**config.mk**
```make
export PLATFORM = ihp-sg13g2
export DESIGN_NAME = mem_access_unit
export DESIGN_NICKNAME = d
export VERILOG_FILES = /design/src/rtl/mem_access_unit.sv
export SDC_FILE = /design/constraint.sdc
export NUM_CORES = 1
export LEC_CHECK = 0
export ABC_AREA = 1
export BUFFER_PORTS_ARGS = -buffer_cell sg13g2_buf_2
export CORE_UTILIZATION = 47
export DETAILED_ROUTE_END_ITERATION = 10
export PLACE_DENSITY = 0.77
export SLEW_MARGIN = 10
export SYNTH_ARGS = -nofsm -noshare
export SYNTH_HDL_FRONTEND = slang
export SYNTH_SLANG_ARGS = --single-unit
```
**constraint.sdc**
```tcl
create_clock -name clk -period 1.1 [get_ports clk]
set_input_delay 0.055 -clock clk [delete_from_list [all_inputs] [get_ports clk]]
set_output_delay 0.055 -clock clk [all_outputs]
set_load 0.005 [all_outputs]
```
**src/rtl/mem_access_unit.sv**
```systemverilog
// rtl/mem_access_unit.sv - MEM stage: word-addressed memory access with byte-store read-modify-write
module mem_access_unit (
    input  logic        clk,
    input  logic        reset,
    input  logic [15:0] exmemALUout,
    input  logic [15:0] exmemRD1,
    input  logic [3:0]  exmemOP1,
    input  logic [2:0]  exmemregWrite,
    input  logic        exmemW,
    input  logic        exmemR,
    input  logic        exmemSB,
    input  logic        exmemF,
    output logic        memReq,
    output logic        memWe,
    output logic [14:0] memAddr,
    output logic [15:0] memWdata,
    input  logic [15:0] memRdata,
    input  logic        memAck,
    output logic        stall,
    output logic [15:0] memwbData,
    output logic [15:0] memwbALUout,
    output logic [3:0]  memwbOP1,
    output logic [2:0]  memwbregWrite,
    output logic        memwbF
);

    typedef enum logic [2:0] {
        IDLE    = 3'd0,
        RD_WAIT = 3'd1,
        WR_WAIT = 3'd2,
        RMW_RD  = 3'd3,
        RMW_WR  = 3'd4,
        DONE    = 3'd5
    } state_t;

    state_t      state;
    state_t      next_state;
    logic [15:0] rdata_q;
    logic        rd_op_q;
    logic        mem_op;
    logic        ack;
    logic [15:0] merged_word;

    assign mem_op = exmemSB | exmemW | exmemR;
    // An ack only counts while a request is actually outstanding.
    assign ack    = memReq & memAck;
    // Byte lane 0 is the high byte, lane 1 the low byte of the word.
    assign merged_word = exmemALUout[0] ? {memRdata[15:8], exmemRD1[7:0]}
                                        : {exmemRD1[7:0], memRdata[7:0]};

    // Next-state decode: store-byte beats write beats read when several are set.
    always_comb begin
        next_state = state;
        case (state)
            IDLE: begin
                if (exmemSB)     next_state = RMW_RD;
                else if (exmemW) next_state = WR_WAIT;
                else if (exmemR) next_state = RD_WAIT;
            end
            RD_WAIT: if (ack) next_state = DONE;
            WR_WAIT: if (ack) next_state = DONE;
            RMW_RD:  if (ack) next_state = RMW_WR;
            RMW_WR:  if (ack) next_state = DONE;
            DONE:    next_state = IDLE;
            default: next_state = IDLE;
        endcase
    end

    // Pipeline hold: asserted from decode until the access reaches DONE.
    always_comb begin
        stall = 1'b0;
        case (state)
            IDLE:    stall = mem_op;
            DONE:    stall = 1'b0;
            default: stall = 1'b1;
        endcase
    end

    // State register.
    always_ff @(posedge clk or negedge reset) begin
        if (!reset) state <= IDLE;
        else        state <= next_state;
    end

    // Memory port registers, computed from the upcoming state so they line up with it.
    always_ff @(posedge clk or negedge reset) begin
        if (!reset) begin
            memReq   <= 1'b0;
            memWe    <= 1'b0;
            memAddr  <= 15'h0000;
            memWdata <= 16'h0000;
        end else begin
            memReq <= (next_state inside {RD_WAIT, WR_WAIT, RMW_RD, RMW_WR});
            memWe  <= (next_state inside {WR_WAIT, RMW_WR});
            if (state == IDLE && next_state != IDLE)
                memAddr <= exmemALUout[15:1];
            if (state == IDLE && next_state == WR_WAIT)
                memWdata <= exmemRD1;
            else if (state == RMW_RD && ack)
                memWdata <= merged_word;
        end
    end

    // Read-data capture and a flag remembering that the current access is a plain read.
    always_ff @(posedge clk or negedge reset) begin
        if (!reset) begin
            rdata_q <= 16'h0000;
            rd_op_q <= 1'b0;
        end else begin
            if ((state == RD_WAIT || state == RMW_RD) && ack)
                rdata_q <= memRdata;
            if (state == IDLE)
                rd_op_q <= (next_state == RD_WAIT);
        end
    end

    // MEM/WB pipeline registers advance whenever the stage is not stalled.
    always_ff @(posedge clk or negedge reset) begin
        if (!reset) begin
            memwbData     <= 16'h0000;
            memwbALUout   <= 16'h0000;
            memwbOP1      <= 4'h0;
            memwbregWrite <= 3'b000;
            memwbF        <= 1'b0;
        end else if (!stall) begin
            memwbData     <= (state == DONE && rd_op_q) ? rdata_q : 16'h0000;
            memwbALUout   <= exmemALUout;
            memwbOP1      <= exmemOP1;
            memwbregWrite <= exmemregWrite;
            memwbF        <= exmemF;
        end
    end

endmodule

```
==> summary.md, run 1 <==
| Metric | Value |
|---|---|
| Tap Count | `0` |
| Arrival time at the worst endpoint | `between 1 and 1.5 ns` |
| Post-Syn Nets | `between 500 and 600` |
| Clock tree from TritonCTS | `built` |
| WHS Path Cells | `5` |
| Area Growth Syn to Fin | `51.6%` |
| Final period util | `1.34` |
| Worst-Skew Late Latency | `0.34 ns` |
| Core Region | `roughly 16000 um^2` |
| First DRT Iteration DRCs | `268` |
| Leading cell types in the layout, fill and taps excluded | `164 x buf_2, 89 x nand2_1, 89 x dfrbpq_1` |
| FF-to-FF path depth | `15` |
| CTS Buffer Depth | `2` |
| Combinational Power Share | `0.408` |
| Placed cell areas | `between 9000 and 10000 um^2` |
| Metal3 wire len | `7980 um` |
| Most common cell after layout, fill and taps aside | `buf_2` |
| Mapped Cells | `~460` |
| Drt pass-1 iters | `4` |
| RSZ-0062 raised after global routing | `true` |
| P_sw | `4.41 mW` |
| Row count | `33` |
| Layout cell share with drive strength beyond 1 | `0.382` |
| Io pins | `136` |
| Vias per Instance | `5.46` |
| Worst EP required | `1.04 ns` |
| Syn_area_per_cell | `~17 um^2` |
| Final std cells w/o fill | `775` |
| YS warnings | `1` |
| Worst hold-check path type | `in -> reg` |
| # DRC | `0` |
| Clock-pin slew on the worst setup and hold paths | `0.04 ns` |
| Leakage Power | `385 nW` |
| Setup CP Type | `reg -> out` |
| Worst hold slack | `0.0219 ns` |
| Clk pwr share | `0.131` |
| Min Tclk post-route | `1.47 ns` |
| Mapped Area | `7710 um^2` |
| GRT Total Usage | `0.0982` |
| Fraction of the yosys area taken by sequential cells | `0.591` |
| Reg2reg setup slack | `-0.33 ns` |
| Sw Ratio | `0.273` |
| Fin area | `11700 um^2` |
| Global-route wire length before repair | `29500 um` |
| WHS Endpoint | `memWdata[0]` |
| Die H | `163 um` |
| Setup ws final | `-0.373 ns` |
| CTS sink count | `93` |
| Root Buffer | `buf_4` |
| Netlist cell types | `19` |
| Maximum vdd drop | `17.5 mV` |
| CP max stage delay | `0.20 ns` |
| GPL Wtd Cong | `about 0.54` |
| Vias | `4235` |
| Final setup violation count | `73` |
| Final ANT Viol Nets | `0` |
| Worst R2R Start | `state[1]` |
| CP max-delay cell | `dfrbpq_2` |
| Reg2Reg Capture Point | `memwbALUout[4]` |
| Die ar. | `~27000 um^2` |
| Fin. Hold Viols | `0` |
| Largest net degree at the start of global routing | `17` |
| Antenna violations before repair | `0` |
| Pins Over Slew Limit | `0` |
| Internal power | `11.7 mW` |
| CP Launch Type | `flip-flop` |
| Crit-path cells | `nor2_2 > buf_1 > nand2_2 > inv_4 > nand2_2 > nand2_2 > nor2_2 > nand3_1 > nand2_2 > nand2_2 > buf_8 > buf_16 > buf_8` |
| Depth of the CTS H-tree | `4` |
| Worst-Margin Slew | `0.231 ns` |
| Failing checks | `max-fanout violations, negative setup slack` |
| Seq pwr share | `0.461` |
| Slew headroom | `0.908` |
| Critical Path Sink Type | `output pin` |
| Vias in the first global route | `4319` |
| Fmax | `679 MHz` |
| Post-layout util | `0.734` |
| Worst Hold Launch | `exmemRD1[0]` |
| Fill cells | `651` |
| Clock Skew | `0.00324 ns` |
| Power consumption | `16.1 mW` |
| Antenna Cells | `0` |
| Grt ovf | `0` |
| Fin nets | `~820` |
| WL final | `19400 um` |
| Status | `complete, but fails checks` |
| DR WL Metal4 | `847 um` |
| DP Worst Slack | `-0.329 ns` |
| CTS Buf Count | `17` |
| Initial core utilization | `0.484` |
| Die W | `between 150 and 200 um` |
| Max-Cap Viols | `0` |
| Setup TNS | `-18.76 ns` |
| Cells after DPL | `653` |
| WL Metal2 | `around 11000 um` |
| PortBufs | `135` |
| Synth Register Bits | `93` |
| Crit-path most repeated cell | `nand2_2` |
| Crit path max fanout | `3` |
| Max-fanout violation count | `1` |
| Drt wl/cell | `25.0 um` |
| Top layer in use | `Metal5` |
| Post-DP HPWL | `13400 um` |
| Cell area power density | `1380 nW/um^2` |
[registers in the layout, indices dropped and copies added, names as in the netlist]
register / cells
memAddr: 15
memReq: 1
memWdata: 16
memWe: 1
memwbALUout: 16
memwbData: 16
memwbF: 1
memwbOP1: 4
memwbregWrite: 3
rd_op_q: 1
rdata_q: 16
state: 3
[power by group through the flow]
stage | combinational [mW] | clock [mW] | sequential, mW
finish | 6.57 | 2.11 | 7.43
CTS | 5.93 | 2.14 | 7.42
global placement | 4.76 | 0 | 7.42
global route | 7.11 | 2.27 | 7.54
floorplan | 2.53 | 0 | 7.37
detailed placement | 4.92 | 0 | 7.46
[cell type report]
cell class,instances,area [um^2],area share
flip-flops and latches,93,4560,0.390
repair buffers,308,3660,0.313
multi-input cells,294,2710,0.231
clock buffers,29,479,0.0410
inverters,48,276,0.0236
clock inverters,3,16.3,0.00140
[how the worst max path moves through the flow]
stage | endpoint | slack (ns) | from | cells past startpoint
3_5_place_dp | memwbALUout[3] | -0.33 | state[0] | 12
3_3_place_gp | memWdata[5] | -0.12 | state[0] | 11
6_report | stall | -0.37 | state[1] | 13
2_1_floorplan | memwbALUout[0] | -0.05 | state[1] | 12
5_1_grt | stall | -0.48 | state[0] | 12
4_1_cts | stall | -0.29 | state[1] | 11
[critical path: cells and delay by family (launching register included)]
family,cells,cell delay [ns]
flops,1,0.20
simple gates,8,0.55
buf+inv,5,0.33
[cells in the mapped netlist (all sizes together)]
library cell	instances	share of area
mux2	8	0.019
nor2b	9	0.011
nand2b	3	0.0035
inv	48	0.035
nand2	151	0.16
buf	23	0.034
nand3	53	0.062
o21ai	37	0.044
a21oi	18	0.021
nor2	13	0.013
dfrbpq	93	0.59
nor3	2	0.0033
[what timing repair did]
item | in CTS | in global routing
setup endpoints to repair | 73 | 91
pin swaps | 22 | 15
endpoints found under the hold margin | 66 | 0
resized for setup | 54 | 30
setup buffers | 45 | 16
hold buffers | 51 | 0
[kinds of logic after synthesis]
| family | synth area share |
|---|---|
| multiplexers | 0.0188 |
| buffers and inverters | 0.0689 |
| flip-flops | 0.591 |
| AND/OR/NAND/NOR | 0.257 |
| AO/OA/AOI/OAI | 0.0647 |
[metal layers]
metal / track usage / vias up
Metal1: - / 2165
Metal2: 0.265 / 1918
Metal3: 0.141 / 150
Metal4: 0.000517 / 2
Metal5: 0 / -
Power figures use the tool's default switching activity.
==> inputs of run 2 (changes only) <==
--- a/config.mk
+++ b/config.mk
@@ -7,8 +7,10 @@
 export LEC_CHECK = 0
 export ABC_AREA = 1
 export BUFFER_PORTS_ARGS = -buffer_cell sg13g2_buf_2
+export CORE_MARGIN = 22
 export CORE_UTILIZATION = 47
 export DETAILED_ROUTE_END_ITERATION = 10
+export HOLD_SLACK_MARGIN = 0.06
 export PLACE_DENSITY = 0.77
 export SLEW_MARGIN = 10
 export SYNTH_ARGS = -nofsm -noshare
==> constraint.sdc (replaced) <==
create_clock -name clk -period 1.1 [get_ports clk]
set_input_delay 0.165 -clock clk [delete_from_list [all_inputs] [get_ports clk]]
set_output_delay 0.165 -clock clk [all_outputs]
set_load 0.005 [all_outputs]
==> run 2 against run 1 <==
Effect of this change:
- the run still ends with max-fanout violations, negative setup slack unresolved
- fmax rose by 2.2%
- register-to-register slack about the same
- core utilization increased by 0.35 points
- sequential power hardly changed
- via count shrank 5.2%
- worst hold slack improved by 0.054 ns
- critical path depth fell by 4
- die area up 11%
- global-route usage down 1.2 points
- first-iteration DRC count fell by 7.1%
- power up 3.3%
==> summary.md, run 2 (synthesis results as in run 1) <==
| Metric | Value |
|---|---|
| Status | `complete, but fails checks` |
| Failing checks | `max-fanout violations, negative setup slack` |
| Max-Cap Viols | `0` |
| Fin area | `11800 um^2` |
| Fin. Hold Viols | `0` |
| Row count | `33` |
| Slew headroom | `0.902` |
| Worst-Skew Late Latency | `0.34 ns` |
| Die W | `172 um` |
| Crit path max fanout | `4` |
| CTS Buffer Depth | `2` |
| Arrival time at the worst endpoint | `1.28 ns` |
| Leading cell types in the layout, fill and taps excluded | `158 x buf_2, 90 x dfrbpq_1, 79 x nand2_2` |
| GPL Wtd Cong | `0.556` |
| # DRC | `0` |
| CTS Buf Count | `17` |
| Antenna violations before repair | `0` |
| Power consumption | `16.6 mW` |
| Min Tclk post-route | `roughly 1.4 ns` |
| Global-route wire length before repair | `about 28000 um` |
| Most common cell after layout, fill and taps aside | `buf_2` |
| Final setup violation count | `72` |
| Metal3 Usage GRT | `0.133` |
| Die H | `172 um` |
| Setup ws final | `-0.342 ns` |
| Final ANT Viol Nets | `0` |
| Tap Count | `0` |
| Reg2reg setup slack | `-0.32 ns` |
| WL final | `19400 um` |
| Grt ovf | `0` |
| Clock-pin slew on the worst setup and hold paths | `0.04 ns` |
| Pins Over Slew Limit | `0` |
| Worst hold-check path type | `in -> reg` |
| Vias in the first global route | `4289` |
| Maximum vdd drop | `26.5 mV` |
| PortBufs | `135` |
| Register area | `about 4600 um^2` |
| Vias | `~4000` |
| Metal4 Resource Use GR | `0` |
| Max-fanout violation count | `1` |
| Worst EP required | `between 0.9 and 1 ns` |
| Area Growth Syn to Fin | `52.3%` |
| GRT Metal2 Usage | `0.220` |
| Cell area power density | `~1400 nW/um^2` |
| Fin nets | `804` |
| Antenna Cells | `0` |
| Fmax | `694 MHz` |
| Die ar. | `29600 um^2` |
| Depth of the CTS H-tree | `4` |
| Fill cells | `640` |
| Crit-path cells | `nor2_2 > nor2_2 > nand2b_1 > nand2_2 > nor2_2 > nand3_1 > nand2_2 > nand2_2 > buf_8` |
| Root Buffer | `buf_4` |
| CP max stage delay | `roughly 0.2 ns` |
| RSZ-0062 raised after global routing | `true` |
| First DRT Iteration DRCs | `249` |
| Drt pass-1 iters | `4` |
| Final period util | `1.31` |
| Worst-Margin Slew | `0.246 ns` |
| CTS sink count | `93` |
| Initial core utilization | `0.484` |
| Largest net degree at the start of global routing | `17` |
| Io pins | `between 100 and 150` |
| GR peak layer | `Metal2` |
| Clock Skew | `0.00433 ns` |
| Drt wl/cell | `25.7 um` |
| Leakage Power | `385 nW` |
| CP max-delay cell | `dfrbpq_2` |
| Vias per Instance | `5.32` |
| Multi-input logic area | `2760 um^2` |
| Layout cell share with drive strength beyond 1 | `0.407` |
| Worst hold slack | `0.0760 ns` |
| Critical Path Sink Type | `output pin` |
| Setup CP Type | `reg -> out` |
| Setup TNS | `-16.31 ns` |
| Clock tree from TritonCTS | `built` |
| CP Launch Type | `flip-flop` |
| Placed cell areas | `9650 um^2` |
| Post-DP HPWL | `roughly 14000 um` |
| GRT Total Usage | `0.0858` |
| Core Region | `15900 um^2` |
-- run 2: cell count changes in the layout (fill, tap and decap cells not counted), moves of 2 or more --
| cell | previous run | this run |
|---|---|---|
| buf_2 | 164 | 158 |
| buf_1 | 69 | 59 |
| nand2_1 | 89 | 72 |
| nand2_2 | 62 | 79 |
| buf_4 | 5 | 3 |
| dlygate4sd3_1 | 51 | 43 |
| buf_16 | 5 | 12 |
-- run 2: worst max-delay path: cells and delay by family (launching register included) --
kind,cells,cell delay (ns)
simple gates,8,0.62
flops,1,0.20
buf+inv,1,0.11
-- run 2: where the power goes --
group	internal, mW	switching, mW
clock	1.23	0.866
combinational	4.11	2.98
sequential	6.82	0.642
total	12.2	4.49
-- run 2: metal layers --
layer,wire length (um),share of wire,up-vias
Metal5,0,0,-
Metal3,8270,0.43,53
Metal4,223,0.011,0
Metal2,10900,0.56,1853
Metal1,-,-,2110
-- run 2: cell type report --
type / instances / share of cell area
flip-flops and latches: 93 / 0.388
inverters: 48 / 0.0233
clock buffers: 29 / 0.0408
repair buffers: 288 / 0.312
multi-input cells: 294 / 0.235
clock inverters: 3 / 0.00139
-- run 2: repair_timing --
item,4_1_cts,5_1_grt
hold endpoints to repair,58,0
resized for setup,28,72
hold buffers,43,0
endpoints found under the setup margin,72,85
setup buffers,11,16
pin swaps,6,17
-- run 2: path summary, 6_finish.rpt --
path | from | endpoint | cells after the start
setup reg to reg | state[0] | memAddr[5] | 14
setup / recovery | state[0] | stall | 9
hold / removal | exmemRD1[15] | memWdata[15] | 4
hold reg to reg | memwbregWrite[2] | memwbregWrite[2] | 2
min in group asynchronous | reset | memWdata[6] | 1
max in group asynchronous | reset | memwbData[9] | 3
-- run 2: stage by stage --
stage	setup WS, ns	instances	util
final	-0.342	755	0.738
after global routing	-0.467	755	0.738
after CTS	-0.394	743	0.697
after detailed placement	-0.217	657	0.606
after global placement	-0.109	657	0.606
after floorplan	-0.0488	458	-
==> inputs of run 3 (changes only) <==
--- a/config.mk
+++ b/config.mk
@@ -12,6 +12,7 @@
 export DETAILED_ROUTE_END_ITERATION = 10
 export HOLD_SLACK_MARGIN = 0.06
 export PLACE_DENSITY = 0.77
+export REMOVE_ABC_BUFFERS = 1
 export SLEW_MARGIN = 10
 export SYNTH_ARGS = -nofsm -noshare
 export SYNTH_HDL_FRONTEND = slang
==> run 3 against run 2 <==
Effect of this change:
- the flow still finishes with violations (max-fanout violations, negative setup slack)
- critical path depth rose by 2
- sequential share of layout area up 1.1 points
- first-iteration DRC count shrank 38%
- flip-flop and latch count unchanged
- critical path type unchanged
==> summary.md, run 3 (synthesis results as in run 1) <==
| Metric | Value |
|---|---|
| WP buf/inv | `3` |
| Clock Skew | `0.00480 ns` |
| Crit path max fanout | `4` |
| Min Tclk post-route | `1.41 ns` |
| Slew headroom | `0.905` |
| Drt pass-1 iters | `4` |
| Fill cells | `around 680` |
| WL final | `~19000 um` |
| Crit-path cells | `nor2_2 > nand2_2 > inv_4 > nand2_2 > nand2_2 > nor2_2 > nand3_1 > nand2_2 > nand2_2 > buf_8 > buf_8` |
| DP Worst Slack | `-0.176 ns` |
| CP max-delay cell | `dfrbpq_2` |
| Worst hold-check path type | `in -> reg` |
| DR WL Metal4 | `423 um` |
| FF-to-FF path depth | `14` |
| Core Region | `15900 um^2` |
| Final period util | `1.28` |
| Leakage Power | `roughly 400 nW` |
| RSZ-0062 raised after global routing | `true` |
| Grt ovf | `0` |
| Max-fanout violation count | `1` |
| Worst R2R Start | `state[0]` |
| Layout cell share with drive strength beyond 1 | `0.392` |
| PortBufs | `135` |
| Clock-pin slew on the worst setup and hold paths | `~0.04 ns` |
| Depth of the CTS H-tree | `4` |
| Tap Count | `0` |
| Clock tree from TritonCTS | `built` |
| # DRC | `0` |
| Failing checks | `max-fanout violations, negative setup slack` |
| Setup CP Type | `reg -> out` |
| Cells after DPL | `~660` |
| Die ar. | `~30000 um^2` |
| Fin. Hold Viols | `0` |
| Vias per Instance | `5.41` |
| Top layer in use | `Metal5` |
| WL Metal2 | `10100 um` |
| Worst-Skew Late Latency | `0.33 ns` |
| GRT Total Usage | `0.0869` |
| Max-Cap Viols | `0` |
| Final std cells w/o fill | `732` |
| Crit-path most repeated cell | `nand2_2` |
| Root Buffer | `buf_4` |
| Reg2Reg Capture Point | `memAddr[6]` |
| Initial core utilization | `0.484` |
| Cell area power density | `1410 nW/um^2` |
| Drt wl/cell | `26.5 um` |
| Io pins | `around 140` |
| Fin nets | `793` |
| First DRT Iteration DRCs | `between 150 and 200` |
| Leading cell types in the layout, fill and taps excluded | `157 x buf_2, 91 x nand2_1, 90 x dfrbpq_1` |
| Critical Path Sink Type | `output pin` |
| Vias in the first global route | `4118` |
| Setup ws final | `-0.312 ns` |
| Vias | `3962` |
| Maximum vdd drop | `13.4 mV` |
| WHS Endpoint | `memWdata[15]` |
| Metal3 wire len | `8810 um` |
| CTS Buf Count | `17` |
| Worst-Margin Slew | `0.238 ns` |
| Largest net degree at the start of global routing | `17` |
| CP max stage delay | `0.20 ns` |
| Antenna violations before repair | `0` |
| Setup TNS | `-13.20 ns` |
| Worst Hold Launch | `exmemRD1[15]` |
| Status | `complete, but fails checks` |
| Die W | `172 um` |
| Die H | `between 150 and 200 um` |
| CTS Buffer Depth | `2` |
| Area Growth Syn to Fin | `48.0%` |
| Final setup violation count | `between 70 and 80` |
| Global-route wire length before repair | `28300 um` |
| Arrival time at the worst endpoint | `between 1 and 1.5 ns` |
| Post-layout util | `0.717` |
| Worst hold slack | `~0.078 ns` |
| WHS Path Cells | `4` |
| Post-DP HPWL | `14200 um` |
| Fmax | `708 MHz` |
| Worst EP required | `0.94 ns` |
| Most common cell after layout, fill and taps aside | `buf_2` |
| CTS sink count | `93` |
| Reg2reg setup slack | `-0.31 ns` |
| CP Launch Type | `flip-flop` |
| CP delay by family, top | `simple AND/OR/NAND/NOR gates` |
| Final ANT Viol Nets | `0` |
| Antenna Cells | `0` |
| Pins Over Slew Limit | `0` |
| Row count | `33` |
| GPL Wtd Cong | `0.557` |
run 3: cell count changes in the layout (fill, tap and decap cells not counted), sizes merged:
cell / before / now
dlygate4sd3: 43 / 42
buf: 274 / 252
run 3: cell type report:
class / count / area [um^2] / area share
Sequential cell: 93 / 4560 / 0.399
Timing Repair Buffer: 277 / 3470 / 0.304
Multi-Input combinational cell: 294 / 2700 / 0.237
Clock buffer: 17 / 392 / 0.0343
Inverter: 48 / 274 / 0.0240
Clock inverter: 3 / 16.3 / 0.00143
run 3: what timing repair did:
action | 4_1_cts | 5_1_grt
hold buffers | 42 | 0
resized for setup | 50 | 36
gates cloned | 0 | 0
hold endpoints to repair | 57 | 0
pin swaps | 14 | 18
setup endpoints to repair | 83 | 85
setup buffers | 8 | 10
run 3: through the flow:
step	instance area, um^2	total power, mW
after global routing	11400	17.0
final	11400	16.1
after floorplan	7460	9.49
after CTS	11100	15.5
after global placement	9600	12.2
after detailed placement	9600	12.4
run 3: worst max path at each step:
stage / startpoint / end / slack (ns) / depth (start not counted)
global placement: exmemSB / memwbALUout[4] / -0.11 / 12
detailed placement: state[0] / memAddr[6] / -0.18 / 11
finish: state[0] / stall / -0.31 / 11
global route: state[0] / stall / -0.42 / 10
CTS: state[1] / stall / -0.32 / 10
floorplan: state[0] / memwbregWrite[0] / -1.28 / 10
run 3: routing by layer:
| metal | vias to the layer above | global-route usage |
|---|---|---|
| Metal5 | - | 0 |
| Metal4 | 2 | 0.00141 |
| Metal3 | 90 | 0.139 |
| Metal1 | 2080 | - |
| Metal2 | 1790 | 0.216 |
run 3: worst reg2reg max path, delay by kind of cell (launching register included):
kind                   cells  stage delay, ns
AND/OR/NAND/NOR            6            0.48
buffers and inverters      7            0.50
AO/OA/AOI/OAI              1            0.10
flip-flops                 1            0.20
run 3: power by group:
| group | internal, mW | switching [mW] |
|---|---|---|
| Combinational | 3.86 | 2.88 |
| Clock | 1.10 | 0.824 |
| Sequential | 6.82 | 0.638 |
